This design was run with modified .lib files in place of the original ASAP7 PDK's. Gate delays, capacitances and power were changed (see the excerpt below), so these are not the results of the original ASAP7. The PDK's .lef, .gds and wire RC files are unchanged.

$ cat src/rtl/data_mem_if.sv
// data_mem_if: load/store port bundle between the datapath stage and data_mem.
// Ports: MemRead/MemWrite enables, word address, write_data, registered read_data.
// master = datapath side (drives requests), slave = memory side (returns read_data).
interface data_mem_if #(
  parameter int W = 32,
  parameter int N = 5
);
  logic         MemRead;
  logic         MemWrite;
  logic [N-1:0] address;
  logic [W-1:0] write_data;
  logic [W-1:0] read_data;

  modport master (
    output MemRead,
    output MemWrite,
    output address,
    output write_data,
    input  read_data
  );

  modport slave (
    input  MemRead,
    input  MemWrite,
    input  address,
    input  write_data,
    output read_data
  );
endinterface

$ cat src/rtl/data_mem.sv
// data_mem: single-port 2^N x W data memory for the load/store stage.
// Latency: writes commit at the edge; reads return one cycle later, held until the next read.
// Backpressure: none, one access of each kind accepted every cycle.
// Ports: clk, rst (sync, active-high, clears array and read register), bus (data_mem_if slave).
module data_mem #(
  parameter int W = 32,
  parameter int N = 5
) (
  input  logic       clk,
  input  logic       rst,
  data_mem_if.slave  bus
);
  localparam int DEPTH = 1 << N;

  logic [W-1:0] r_mem [DEPTH];
  logic [W-1:0] r_read_data;

  always_ff @(posedge clk) begin
    if (rst) begin
      // Reset wins over any concurrent request: the whole array and the
      // read register go to zero, and a pending write is dropped.
      for (int i = 0; i < DEPTH; i++) begin
        r_mem[i] <= '0;
      end
      r_read_data <= '0;
    end else begin
      if (bus.MemWrite) begin
        r_mem[bus.address] <= bus.write_data;
      end
      // Nonblocking semantics make this sample the pre-edge word, so a read
      // and write to the same address in one cycle returns the old data.
      if (bus.MemRead) begin
        r_read_data <= r_mem[bus.address];
      end
    end
  end

  assign bus.read_data = r_read_data;
endmodule

$ cat src/flat_wrapper.sv
// flat-port wrapper written by rule: the top's interface ports become plain ports
module data_mem_flat 
#(
  parameter int W = 32,
  parameter int N = 5
)
  (clk, rst, bus_MemRead, bus_MemWrite, bus_address, bus_write_data, bus_read_data);
  data_mem_if #(.W(W), .N(N)) bus_i ();
  input  logic clk;
  input  logic rst;
  input wire logic [$bits(bus_i.MemRead)-1:0] bus_MemRead;
  input wire logic [$bits(bus_i.MemWrite)-1:0] bus_MemWrite;
  input wire logic [$bits(bus_i.address)-1:0] bus_address;
  input wire logic [$bits(bus_i.write_data)-1:0] bus_write_data;
  output wire logic [$bits(bus_i.read_data)-1:0] bus_read_data;
  assign bus_i.MemRead = bus_MemRead;
  assign bus_i.MemWrite = bus_MemWrite;
  assign bus_i.address = bus_address;
  assign bus_i.write_data = bus_write_data;
  assign bus_read_data = bus_i.read_data;
  data_mem #(.W(W), .N(N)) u_core (.clk(clk), .rst(rst), .bus(bus_i));
endmodule
$ cat config.mk
export PLATFORM = asap7
export DESIGN_NAME = data_mem_flat
export DESIGN_NICKNAME = d
export VERILOG_FILES = /design/src/rtl/data_mem_if.sv /design/src/rtl/data_mem.sv /design/src/flat_wrapper.sv
export SDC_FILE = /design/constraint.sdc
export NUM_CORES = 1
export LEC_CHECK = 0
export ABC_AREA = 1
export ABC_CLOCK_PERIOD_IN_PS = 210
export BC_NLDM_LIB_FILES = /design/modified/asap7sc7p5t_AO_RVT_FF_nldm_211120.lib /design/modified/asap7sc7p5t_INVBUF_RVT_FF_nldm_220122.lib /design/modified/asap7sc7p5t_OA_RVT_FF_nldm_211120.lib /design/modified/asap7sc7p5t_SIMPLE_RVT_FF_nldm_211120.lib /design/modified/asap7sc7p5t_SEQ_RVT_FF_nldm_220123.lib
export BUFFER_PORTS_ARGS = -buffer_cell BUFx2_ASAP7_75t_R
export CAP_MARGIN = 10
export CORE_UTILIZATION = 60
export CORNER = BC
export CTS_CLUSTER_SIZE = 24
export DETAILED_ROUTE_END_ITERATION = 10
export GPL_TIMING_DRIVEN = 0
export PLACE_DENSITY = 0.87
export SETUP_SLACK_MARGIN = 40.0
export SLEW_MARGIN = 20
export SYNTH_ARGS = -nofsm -noshare
export SYNTH_HDL_FRONTEND = slang
export SYNTH_SLANG_ARGS = --single-unit
$ cat constraint.sdc
# times in ps, capacitances in fF
create_clock -name clk -period 210 [get_ports clk]
set_clock_uncertainty 10 [all_clocks]
set_input_delay 42 -clock clk [delete_from_list [all_inputs] [get_ports clk]]
set_output_delay 42 -clock clk [all_outputs]
set_load 0.5 [all_outputs]
$ cat asap7_excerpts/config.mk
# Excerpt of asap7/config.mk
# The design's config.mk overrides what is set with ?=.
export DONT_USE_CELLS          = *x1p*_ASAP7* *xp*_ASAP7*
export DONT_USE_CELLS          += SDF* ICG*
export MIN_ROUTING_LAYER       ?= M2
export MIN_CLK_ROUTING_LAYER   ?= M4
export MAX_ROUTING_LAYER       ?= M7
$ cat asap7_excerpts/tech.lef
# Excerpt of asap7/lef/asap7_tech_1x_201209.lef
LAYER M1
  TYPE ROUTING ;
  DIRECTION VERTICAL ;
  PITCH 0.036 ;
  WIDTH 0.018 ;
END M1
LAYER M2
  TYPE ROUTING ;
  DIRECTION HORIZONTAL ;
  WIDTH 0.018 ;
  PITCH 0.045 0.036 ;
END M2
LAYER M3
  TYPE ROUTING ;
  DIRECTION VERTICAL ;
  PITCH 0.036 ;
  WIDTH 0.018 ;
END M3
LAYER M4
  TYPE ROUTING ;
  DIRECTION HORIZONTAL ;
  PITCH 0.048 ;
  WIDTH 0.024 ;
END M4
LAYER M5
  TYPE ROUTING ;
  DIRECTION VERTICAL ;
  PITCH 0.048 ;
  WIDTH 0.024 ;
END M5
LAYER M6
  TYPE ROUTING ;
  DIRECTION HORIZONTAL ;
  PITCH 0.064 ;
  WIDTH 0.032 ;
END M6
LAYER M7
  TYPE ROUTING ;
  DIRECTION VERTICAL ;
  PITCH 0.064 ;
  WIDTH 0.032 ;
  TYPE ROUTING ;
  DIRECTION VERTICAL ;
END M7
# Excerpt of asap7/lef/asap7sc7p5t_28_R_1x_220121a.lef
SITE asap7sc7p5t
  CLASS CORE ;
  SIZE 0.054 BY 0.270 ;
END asap7sc7p5t
$ cat asap7_excerpts/setRC.tcl
# Excerpt of asap7/setRC.tcl
# Resistance in kohm and capacitance in fF, per um of wire. Final timing uses extracted values instead.
set_layer_rc -layer M2 -resistance 4.62311E-02 -capacitance 1.84542E-01
set_layer_rc -layer M3 -resistance 3.63251E-02 -capacitance 1.53955E-01
set_layer_rc -layer M4 -resistance 2.03083E-02 -capacitance 1.89434E-01
set_layer_rc -layer M5 -resistance 1.93005E-02 -capacitance 1.71593E-01
set_layer_rc -layer M6 -resistance 1.18619E-02 -capacitance 1.76146E-01
set_layer_rc -layer M7 -resistance 1.25311E-02 -capacitance 1.47030E-01
set_wire_rc -signal -resistance 3.23151E-02 -capacitance 1.73323E-01
set_wire_rc -clock -resistance 5.13971E-02 -capacitance 1.44549E-01
$ cat asap7_excerpts/modified/cells.lib
/* Modified .lib (not the original ASAP7 values) */
/* An excerpt, not the whole library; the values are the modified ones that the flow read. Cells:
   for some kinds of gate, the type with the most total area after synthesis of run 1. Some cells of
   the worst setup path after layout of run 1 are included. Some of that path's arcs have their
   delay table, with only the index points near the path's slews and loads. Further tables are
   examples, with their first few index points only. Units and nominal conditions, the same in each
   file, are given once. Other cells, attributes and tables are omitted. */
/* /design/modified/asap7sc7p5t_AO_RVT_FF_nldm_211120.lib (modified) */
library (asap7sc7p5t_AO_RVT_FF_nldm_211120) {
  delay_model : table_lookup;
  capacitive_load_unit (1,ff);
  leakage_power_unit : "1pW";
  time_unit : "1ps";
  voltage_unit : "1V";
  input_threshold_pct_fall : 50;
  input_threshold_pct_rise : 50;
  nom_voltage : 0.77;
  output_threshold_pct_fall : 50;
  output_threshold_pct_rise : 50;
  slew_lower_threshold_pct_fall : 10;
  slew_lower_threshold_pct_rise : 10;
  slew_upper_threshold_pct_fall : 90;
  slew_upper_threshold_pct_rise : 90;
  lu_table_template (delay_template_7x7_x1) {
    variable_1 : input_net_transition;
    variable_2 : total_output_net_capacitance;
  }
  power_lut_template (power_template_7x7_x1) {
    variable_1 : input_transition_time;
    variable_2 : total_output_net_capacitance;
  }
  cell (AO22x1_ASAP7_75t_R) {
    area : 0.13122;
    leakage_power () {
      value : 57.5021;
    }
    pin (Y) {
      direction : output;
      function : "(A1 * A2) + (B1 * B2)";
      timing () {
        related_pin : "A1";
        timing_sense : positive_unate;
        timing_type : combinational;
        cell_rise (delay_template_7x7_x1) {
          index_1 ("5, 10, 20");
          index_2 ("0.72, 1.44, 2.88");
          values ( \
            "15.4727, 17.9469, 22.2163", \
            "16.4315, 18.9024, 23.1717", \
            "18.2429, 20.7255, 25.001" \
          );
        }
      }
      internal_power () {
        related_pin : "B2";
        when : "(!A1 * !A2 * B1)";
        rise_power (power_template_7x7_x1) {
          index_1 ("5, 10, 20");
          index_2 ("0.72, 1.44");
          values ( \
            "0.141389, 0.147171", \
            "0.136592, 0.142036", \
            "0.132342, 0.135983" \
          );
        }
      }
    }
    pin (A1) {
      direction : input;
      capacitance : 0.510599;
    }
    pin (A2) {
      direction : input;
      capacitance : 0.554844;
    }
    pin (B1) {
      direction : input;
      capacitance : 0.540568;
    }
    pin (B2) {
      direction : input;
      capacitance : 0.573339;
    }
  }
}
/* /design/modified/asap7sc7p5t_INVBUF_RVT_FF_nldm_220122.lib (modified) */
library (asap7sc7p5t_INVBUF_RVT_FF_nldm_211120) {
  lu_table_template (delay_template_7x7_x1) {
    variable_1 : input_net_transition;
    variable_2 : total_output_net_capacitance;
  }
  cell (BUFx2_ASAP7_75t_R) {
    area : 0.0729;
    leakage_power () {
      value : 102.635;
    }
    pin (Y) {
      direction : output;
      function : "A";
    }
    pin (A) {
      direction : input;
      capacitance : 0.490486;
    }
  }
  cell (BUFx3_ASAP7_75t_R) {
    area : 0.08748;
    pin (Y) {
      direction : output;
      function : "A";
      timing () {
        related_pin : "A";
        timing_sense : positive_unate;
        timing_type : combinational;
        cell_rise (delay_template_7x7_x1) {
          index_1 ("10, 20");
          index_2 ("1.44, 2.88");
          values ( \
            "11.4212, 12.8565", \
            "13.7682, 15.2207" \
          );
        }
      }
    }
    pin (A) {
      direction : input;
      capacitance : 0.589486;
    }
  }
  cell (INVx1_ASAP7_75t_R) {
    area : 0.04374;
    leakage_power () {
      value : 26.7453;
    }
    pin (Y) {
      direction : output;
      function : "!A";
      timing () {
        related_pin : "A";
        timing_sense : negative_unate;
        timing_type : combinational;
        cell_rise (delay_template_7x7_x1) {
          index_1 ("20, 40");
          index_2 ("0.72, 1.44");
          values ( \
            "8.16516, 10.8613", \
            "10.8876, 14.463" \
          );
        }
      }
    }
    pin (A) {
      direction : input;
      capacitance : 0.717902;
    }
  }
}
/* /design/modified/asap7sc7p5t_OA_RVT_FF_nldm_211120.lib (modified) */
library (asap7sc7p5t_OA_RVT_FF_nldm_211120) {
  lu_table_template (delay_template_7x7_x1) {
    variable_1 : input_net_transition;
    variable_2 : total_output_net_capacitance;
  }
  cell (OAI22x1_ASAP7_75t_R) {
    area : 0.1458;
    leakage_power () {
      value : 171.712;
    }
    pin (Y) {
      direction : output;
      function : "(!A1 * !A2) + (!B1 * !B2)";
      timing () {
        related_pin : "A1";
        timing_sense : negative_unate;
        timing_type : combinational;
        cell_rise (delay_template_7x7_x1) {
          index_1 ("5, 10, 20");
          index_2 ("0.72, 1.44");
          values ( \
            "6.0059, 7.6107", \
            "6.89283, 8.49293", \
            "8.19104, 10.0825" \
          );
        }
      }
    }
    pin (A1) {
      direction : input;
      capacitance : 1.25752;
    }
    pin (A2) {
      direction : input;
      capacitance : 1.40195;
    }
    pin (B1) {
      direction : input;
      capacitance : 1.15961;
    }
    pin (B2) {
      direction : input;
      capacitance : 1.31172;
    }
  }
}
/* /design/modified/asap7sc7p5t_SIMPLE_RVT_FF_nldm_211120.lib (modified) */
library (asap7sc7p5t_SIMPLE_RVT_FF_nldm_250407) {
  lu_table_template (delay_template_7x7) {
    variable_1 : input_net_transition;
    variable_2 : total_output_net_capacitance;
  }
  power_lut_template (power_template_7x7) {
    variable_1 : input_transition_time;
    variable_2 : total_output_net_capacitance;
  }
  cell (AND2x2_ASAP7_75t_R) {
    area : 0.08748;
    cell_leakage_power : 93.2173;
    leakage_power () {
      value : 93.2173;
    }
    pin (Y) {
      direction : output;
      function : "(A * B)";
      timing () {
        related_pin : "A";
        timing_sense : positive_unate;
        timing_type : combinational;
        cell_rise (delay_template_7x7) {
          index_1 ("5, 10, 20");
          index_2 ("1.44, 2.88");
          values ( \
            "9.67547, 11.3322", \
            "10.3213, 11.9764", \
            "11.4738, 13.1378" \
          );
        }
      }
    }
    pin (A) {
      direction : input;
      capacitance : 0.565527;
    }
    pin (B) {
      direction : input;
      capacitance : 0.577011;
    }
  }
  cell (NAND2x1_ASAP7_75t_R) {
    area : 0.08748;
    cell_leakage_power : 82.5158;
    leakage_power () {
      value : 82.5158;
    }
    pin (Y) {
      direction : output;
      function : "(!A) + (!B)";
      timing () {
        related_pin : "A";
        timing_sense : negative_unate;
        timing_type : combinational;
        cell_rise (delay_template_7x7) {
          index_1 ("5, 10, 20");
          index_2 ("0.72, 1.44");
          values ( \
            "6.82435, 8.58634", \
            "8.2667, 10.0392", \
            "10.819, 12.928" \
          );
        }
      }
    }
    pin (A) {
      direction : input;
      capacitance : 1.02503;
    }
    pin (B) {
      direction : input;
      capacitance : 1.02652;
    }
  }
  cell (NOR2x1_ASAP7_75t_R) {
    area : 0.08748;
    cell_leakage_power : 37.6158;
    leakage_power () {
      value : 37.6158;
    }
    pin (Y) {
      direction : output;
      function : "(!A * !B)";
      timing () {
        related_pin : "A";
        timing_sense : negative_unate;
        timing_type : combinational;
        cell_rise (delay_template_7x7) {
          index_1 ("5, 10");
          index_2 ("0.72, 1.44, 2.88");
          values ( \
            "4.39324, 5.61638, 8.0087", \
            "5.18236, 6.44454, 8.84883" \
          );
        }
      }
      internal_power () {
        related_pin : "B";
        rise_power (power_template_7x7) {
          index_1 ("5, 10");
          index_2 ("0.72, 1.44");
          values ( \
            "0.623571, 0.637982", \
            "0.607549, 0.6195" \
          );
        }
      }
    }
    pin (A) {
      direction : input;
      capacitance : 0.980496;
    }
    pin (B) {
      direction : input;
      capacitance : 0.993771;
    }
  }
}
/* /design/modified/asap7sc7p5t_SEQ_RVT_FF_nldm_220123.lib (modified) */
library (asap7sc7p5t_SEQ_RVT_FF_nldm_220123) {
  lu_table_template (delay_template_7x7) {
    variable_1 : input_net_transition;
    variable_2 : total_output_net_capacitance;
  }
  power_lut_template (passive_power_template_7x1) {
    variable_1 : input_transition_time;
  }
  cell (DFFHQNx1_ASAP7_75t_R) {
    area : 0.2916;
    leakage_power () {
      value : 162.754;
    }
    pin (QN) {
      direction : output;
      function : "IQN";
    }
    pin (CLK) {
      direction : input;
      capacitance : 0.558551;
      internal_power () {
        when : "(!D * !QN)";
        fall_power (passive_power_template_7x1) {
          index_1 ("5, 10, 20");
          values ( \
            "0.47446, 0.47063, 0.467221" \
          );
        }
      }
    }
    pin (D) {
      direction : input;
      capacitance : 0.664844;
    }
    ff (IQN,IQNN) {
      clocked_on : "CLK";
      next_state : "!D";
    }
  }
  cell (DFFHQNx2_ASAP7_75t_R) {
    area : 0.30618;
    pin (QN) {
      direction : output;
      function : "IQN";
      timing () {
        related_pin : "CLK";
        timing_sense : non_unate;
        timing_type : rising_edge;
        cell_fall (delay_template_7x7) {
          index_1 ("5, 10, 20");
          index_2 ("1.44, 2.88, 5.76");
          values ( \
            "41.9037, 46.1941, 53.0422", \
            "43.5265, 47.8142, 54.6643", \
            "46.3974, 50.6843, 57.5337" \
          );
        }
      }
    }
    pin (CLK) {
      direction : input;
      capacitance : 0.558496;
    }
    pin (D) {
      direction : input;
      capacitance : 0.665062;
    }
    ff (IQN,IQNN) {
      clocked_on : "CLK";
      next_state : "!D";
    }
  }
}
(results with the modified .lib)
The excerpt's cells in the synthesized netlist of run 1
- cells by type (cell type ; number ; area (um^2)):
    DFFHQNx1 ; 1056 ; 307.930
    NOR2x1 ; 2189 ; 191.494
    AO22x1 ; 516 ; 67.710
    OAI22x1 ; 454 ; 66.193
    INVx1 ; 652 ; 28.518
    BUFx2 ; 317 ; 23.109
    NAND2x1 ; 155 ; 13.559
    BUFx3 ; 130 ; 11.372
    AND2x2 ; 16 ; 1.400
    other types (16) ; 412 ; 56.148
    total ; 5897 ; 767.433

Slew, load and delay along the final worst setup path of run 1
Extracted parasitics: loads include the wires, and delays are computed at the effective capacitance, not at the whole load.
- kind: reg2out
- clock arrival at the launching flip-flop: 70.6 ps
- arc by arc (cell type ; arc ; transitions ; wire delay to the input (ps) ; input transition (ps) ; fanout ; load (fF) ; cell delay (ps) ; output arrival (ps)):
    DFFHQNx2 ; CLK to QN ; rise to fall ; 0.0 ; 13.2 ; 2 ; 5.00 ; 53.4 ; 124.1
    INVx1 ; A to Y ; fall to rise ; 1.0 ; 29.6 ; 1 ; 1.04 ; 10.8 ; 135.9
    BUFx3 ; A to Y ; rise to rise ; 0.1 ; 12.9 ; 1 ; 0.74 ; 11.4 ; 147.4
- arrival: 147.5 ps
- required time: 158.0 ps
- setup slack: 10.5 ps

(results with the modified .lib)
==> metrics.md, run 1 <==
| Metric | Value |
|---|---|
| Total GRT Usage | `0.161` |
| Combinational power share | `0.105` |
| First-pass GRT wire length | `about 28 mm` |
| Fin nets | `between 6000 and 7000` |
| Most common cell after layout, fill and taps aside | `NOR2x1` |
| Hold crit path type | `in2reg` |
| Vias in the first global route | `approximately 46000` |
| Final hold violation count | `0` |
| Clock share of power | `0.506` |
| Die area | `1430 um2` |
| Most frequent cells in the layout | `NOR2x1 (2189), DFFHQNx1 (1052), INVx1 (652)` |
| DR pass1 iterations | `4` |
| Largest net degree at the start of global routing | `24` |
| HPWL after DPL | `approximately 15 mm` |
| Clock tree buffer depth | `3` |
| Critical path launch point type | `flop` |
| Ports | `73` |
| FILL cells | `6073` |
| YS warnings | `1` |
| CTS H-tree depth | `2` |
| CTS Sinks | `~1100` |
| Design area | `821 um2` |
| Achievable Freq | `5010 MHz` |
| CTS tree | `done` |
| Avg Cell Area, Syn | `0.130 um2` |
| Port Buffers | `36` |
| Core Area | `between 1000 and 1500 um2` |
| Worst slew margin | `0.762` |
| Antenna viol nets, final | `0` |
| CP cell instances | `INVx1 > BUFx3` |
| Max Cap Viol | `0` |
| Setup Crit Path Kind | `reg2out` |
| Slowest stage cell, crit path | `DFFHQNx2` |
| # diodes | `0` |
| Crit path largest cell delay | `between 50 and 60 ps` |
| Total congestion overflow | `0` |
| Worst path arrival time | `between 100 and 150 ps` |
| Outcome | `completed` |
| PwrDens | `15800 nW/um2` |
| RSZ-0062 raised after global routing | `true` |
| Share of post-route cells with drive strength above 1 | `0.157` |
| #FFs+latches synth | `approximately 1100` |
| Final setup viols | `0` |
| Placement Cell Area | `781 um2` |
| Synth Cell Area | `approximately 770 um2` |
| Net Count, Synth | `between 5000 and 6000` |
| Distinct cell type count after synthesis | `25` |
| Internal power | `about 9000 uW` |
| Violation count after the first detailed-routing iteration | `around 890` |
| Share of power burned in registers | `0.390` |
| Die H | `~38 um` |
| Clk Latency, worst-skew pair | `approximately 73 ps` |
| Worst Tran Pin Value | `approximately 76 ps` |
| Synth-to-layout area growth | `7.01%` |
| Sw frac | `0.304` |
| Tmin final | `between 150 and 200 ps` |
| Final period utilization | `0.950` |
| Crit end category | `primary output` |
| Die Wd | `~38 um` |
| Leak Pwr | `between 0.4 and 0.5 uW` |
| Num CTS Buffers | `60` |
| DRC | `0` |
| Mapped Cells | `5897` |
| Rows | `about 130` |
| Via count | `52000` |
| Vias/cell | `about 8` |
| Clock root buffer | `BUFx8` |
| Req. time, crit path | `roughly 160 ps` |
| Design Power | `13000 uW` |
| Avg WL per Cell | `3.01 um` |
| Seq/Total Area, Yosys | `0.401` |
| Worst-path clk slew | `roughly 14 ps` |
| CP bufs+invs | `2` |
| Crit-path max FO | `2` |
| Initial core utilization | `0.603` |
| RD Place Congestion | `between 0.6 and 0.7` |
| Total wire length | `between 15 and 20 mm` |
| Largest delay share family, worst path | `flip-flops` |
| Worst VDD drop | `approximately 10 mV` |
| Slew Limit Fails | `0` |
| Core Util, Final | `0.646` |
| Psw | `slightly below 4000 uW` |
[repair_timing]
item | CTS | global route
setup buffers | 31 | 7
resized for setup | 33 | 3
hold buffers | 111 | 0
setup endpoints to repair | 32 | 32
endpoints found under the hold margin | 398 | 0
[path summary, 6_finish.rpt]
kind,cells after the start,endpoint,slack (ps),start
max reg2reg,9,u_core.bus.read_data[11],77,u_core.r_mem[26][11]
min,4,u_core.r_mem[28][0],7,bus_MemWrite
max,2,bus_read_data[0],11,u_core.bus.read_data[0]
min reg2reg,1,u_core.r_mem[21][17],25,u_core.r_mem[21][17]
[worst min-delay path, delay by kind of cell]
kind | cells | cell delay, ps
AO/OA/AOI/OAI | 1 | 18
buffers and inverters | 1 | 14
AND/OR/NAND/NOR | 2 | 25
[cells in the mapped netlist (all sizes together)]
cell | count | area, um2
AND2 | 18 | 1.69
AND3 | 11 | 0.962
AND4 | 2 | 0.204
AO21 | 32 | 2.80
AO22 | 576 | 76.5
BUF | 496 | 46.5
DFFHQN | 1056 | 308
INV | 657 | 28.9
NAND2 | 185 | 17.9
NOR2 | 2192 | 192
NOR3 | 32 | 5.13
OA21 | 61 | 6.23
OAI21 | 125 | 14.6
OAI22 | 454 | 66.2
[through the flow]
| stage | setup TNS (ps) | hold WS (ps) | setup slack [ps] | instances |
|---|---|---|---|---|
| 6_report | 0 | 6.74 | 10.5 | 6524 |
| 5_1_grt | 0 | 0.0897 | 3.74 | 6524 |
| 4_1_cts | 0 | 0.188 | 8.08 | 6517 |
| 3_5_place_dp | -148 | 25.4 | -9.07 | 6264 |
| 3_3_place_gp | -108 | 25.1 | -7.73 | 6264 |
| 2_1_floorplan | 0 | 24.7 | 38.5 | 5897 |
[cell type report]
type	count	area (um2)	share of cell area
Clock buffer	87	26.1	0.0317
Tap cell	331	9.65	0.0118
Buffer	496	47.7	0.0581
Clock inverter	24	2.32	0.00282
Multi-Input combinational cell	3688	384	0.468
Timing Repair Buffer	185	14.5	0.0177
Inverter	657	28.9	0.0352
Sequential cell	1056	308	0.375
[cells by family after synthesis]
| logic type | synth area share |
|---|---|
| DFF | 0.401 |
| buffers and inverters | 0.0982 |
| and+or+nand+nor | 0.284 |
| AOI/OAI and AO/OA | 0.217 |
[per-layer routing]
metal  part of all wire  vias to the layer above  GRT usage  routed length (um)
M6               0.0017                        0   0.000904                  34
M7                    0                        -          0                   0
M2                 0.33                    28400      0.364                6530
M4                 0.16                      288     0.0631                3120
M3                 0.49                     3825      0.336                9630
M1                    -                    19400          -                   -
M5                0.016                       23     0.0190                 324
[state kept, by name (all words and copies together) (netlist names)]
name	flops
u_core.r_mem	1024
u_core.bus.read_data	32
[power groups by stage]
stage | clock network (uW) | logic (uW) | registers (uW)
6_report | 6550 | 1360 | 5050
5_1_grt | 6710 | 1380 | 5050
4_1_cts | 6500 | 1330 | 5060
3_5_place_dp | 0 | 1250 | 5210
3_3_place_gp | 0 | 1250 | 5210
2_1_floorplan | 0 | 983 | 5200
Note: power is estimated with default switching activity, not from simulation.
==> run 2: changes to the inputs <==
Settings changed: PLACE_DENSITY 0.87 to 0.79.
(results with the modified .lib)
==> run 2 against run 1 <==
Total power increased by 1.1%. Core utilization hardly changed. Fmax up 3.3%. First-iteration DRC count shrank 17%. Global-route usage up 0.32 points. Critical path type unchanged. Largest power group unchanged.
==> metrics.md, run 2 (synthesized netlist as in run 1, its figures left out) <==
| Metric | Value |
|---|---|
| Fin nets | `6179 (was 6185)` |
| Share of post-route cells with drive strength above 1 | `0.156 (was 0.157)` |
| Total GRT Usage | `0.164 (was 0.161)` |
| Vias in the first global route | `45400 (was 46100)` |
| First-pass GRT wire length | `28.2 mm (was 28.0 mm)` |
| Setup Crit Path Kind | `reg2out (unchanged)` |
| Max FFs per register | `1024 (unchanged)` |
| Largest net degree at the start of global routing | `23 (was 24)` |
| Total wire length | `20.0 mm (was 19.6 mm)` |
| RD Place Congestion | `0.640 (was 0.650)` |
| Most common cell after layout, fill and taps aside | `NOR2x1 (unchanged)` |
| Worst slew margin | `0.719 (was 0.762)` |
| Crit end category | `primary output (unchanged)` |
| Core Util, Final | `0.646 (about the same)` |
| Die H | `37.8 um (unchanged)` |
| Final hold violation count | `0 (unchanged)` |
| Clk Latency, worst-skew pair | `69 ps (was 73 ps)` |
| HPWL after DPL | `15.2 mm (was 14.9 mm)` |
| Setup TNS Final | `0 ps (unchanged)` |
| Via count | `51700 (was 52000)` |
| Outcome | `completed (unchanged)` |
| FILL cells | `6634 (was 6073)` |
| Most frequent cells in the layout | `NOR2x1 (2189), DFFHQNx1 (1055), INVx1 (651) (was NOR2x1 (2189), DFFHQNx1 (1052), INVx1 (652))` |
| Avg WL per Cell | `3.06 um (was 3.01 um)` |
| Worst hold path stage count | `5 (was 4)` |
| Clock tree buffer depth | `3 (unchanged)` |
| Hold crit path type | `in2reg (unchanged)` |
| Die Wd | `37.8 um (unchanged)` |
| Hold_ws | `7.84 ps (was 6.74 ps)` |
| CTS H-tree depth | `3 (was 2)` |
| Worst VDD drop | `9.70 mV (was 10.0 mV)` |
| Worst-path clk slew | `14 ps (about the same)` |
| Worst Tran Pin Value | `89.8 ps (was 76.2 ps)` |
| Total congestion overflow | `0 (unchanged)` |
| Leak Pwr | `0.493 uW (was 0.492 uW)` |
| CTS Sinks | `1056 (unchanged)` |
| Vias/cell | `7.93 (was 7.97)` |
| Final setup viols | `0 (unchanged)` |
| Slew Limit Fails | `0 (unchanged)` |
| # diodes | `0 (unchanged)` |
| Largest Register | `u_core.r_mem (unchanged)` |
| Synth-to-layout area growth | `7.05% (was 7.01%)` |
| Final period utilization | `0.919 (was 0.950)` |
| Depth of the worst register-to-register path | `9 (unchanged)` |
| RSZ-0062 raised after global routing | `true (unchanged)` |
| Tmin final | `193 ps (was 199 ps)` |
| Req. time, crit path | `158 ps (about the same)` |
| Core Area | `1270 um2 (unchanged)` |
| Max Cap Viol | `0 (unchanged)` |
| Num CTS Buffers | `66 (was 60)` |
| Worst path arrival time | `141 ps (was 147 ps)` |
| Rows | `132 (unchanged)` |
| Clock root buffer | `BUFx8 (unchanged)` |
| Violation count after the first detailed-routing iteration | `734 (was 889)` |
| CTS tree | `done (unchanged)` |
| Die area | `1430 um2 (unchanged)` |
| Antenna viol nets, final | `0 (unchanged)` |
| Achievable Freq | `5180 MHz (was 5010 MHz)` |
| Critical path launch point type | `flop (unchanged)` |
| Port Buffers | `36 (unchanged)` |
| DR pass1 iterations | `4 (unchanged)` |
| Initial core utilization | `0.603 (unchanged)` |
| Crit-path max FO | `2 (unchanged)` |
| PwrDens | `15900 nW/um2 (was 15800 nW/um2)` |
| DRC | `0 (unchanged)` |
| Ports | `73 (unchanged)` |
run 2: metrics by stage:
stage	total power (uW)	instance area [um2]	cells	setup WS (ps)
after CTS	13000	821	6509	12.3
after detailed placement	6470	781	6264	-18.5
after global placement	6470	781	6264	-17.4
after global routing	13300	822	6517	10.7
final	13100	822	6517	17.0
after floorplan	6190	769	5897	38.5
run 2: power by group:
group | internal, uW | switching [uW]
Combinational | 401 | 959
Sequential | 5000 | 54.3
Clock | 3770 | 2910
Total | 9180 | 3920
run 2: final timing paths:
| kind | start | to | slack [ps] |
|---|---|---|---|
| worst max register to register | u_core.r_mem[0][11] | u_core.bus.read_data[11] | 78 |
| worst min-delay path | rst | u_core.r_mem[26][0] | 8 |
| worst max-delay path | u_core.bus.read_data[12] | bus_read_data[12] | 17 |
| worst min register to register | u_core.r_mem[18][12] | u_core.r_mem[18][12] | 26 |
run 2: timing repair:
action,in CTS,in global routing
hold endpoints to repair,376,0
setup endpoints to repair,32,32
hold buffers,98,0
gates resized for setup,33,1
setup buffers,31,8
gates cloned,0,0
run 2: final cells by class:
type | instances | area, um2 | area share
repair buffers | 173 | 13.6 | 0.0166
multi-input cells | 3688 | 384 | 0.468
inverters | 657 | 28.9 | 0.0352
well taps | 331 | 9.65 | 0.0117
flip-flops and latches | 1056 | 308 | 0.375
clock buffers | 102 | 27.8 | 0.0339
plain buffers | 496 | 47.7 | 0.0581
clock inverters | 14 | 1.69 | 0.00206
run 2: layer usage:
layer | track usage | wire length (um) | share of wire
M2 | 0.387 | 7250 | 0.36
M3 | 0.335 | 9620 | 0.48
M4 | 0.0554 | 2780 | 0.14
M5 | 0.0217 | 312 | 0.016
M6 | 0 | 4 | 0.00020
M7 | 0 | 0 | 0
run 2: critical path: stages (launching register included):
cell and delay [ps]:
DFFHQNx1 52, INVx1 10, BUFx3 11
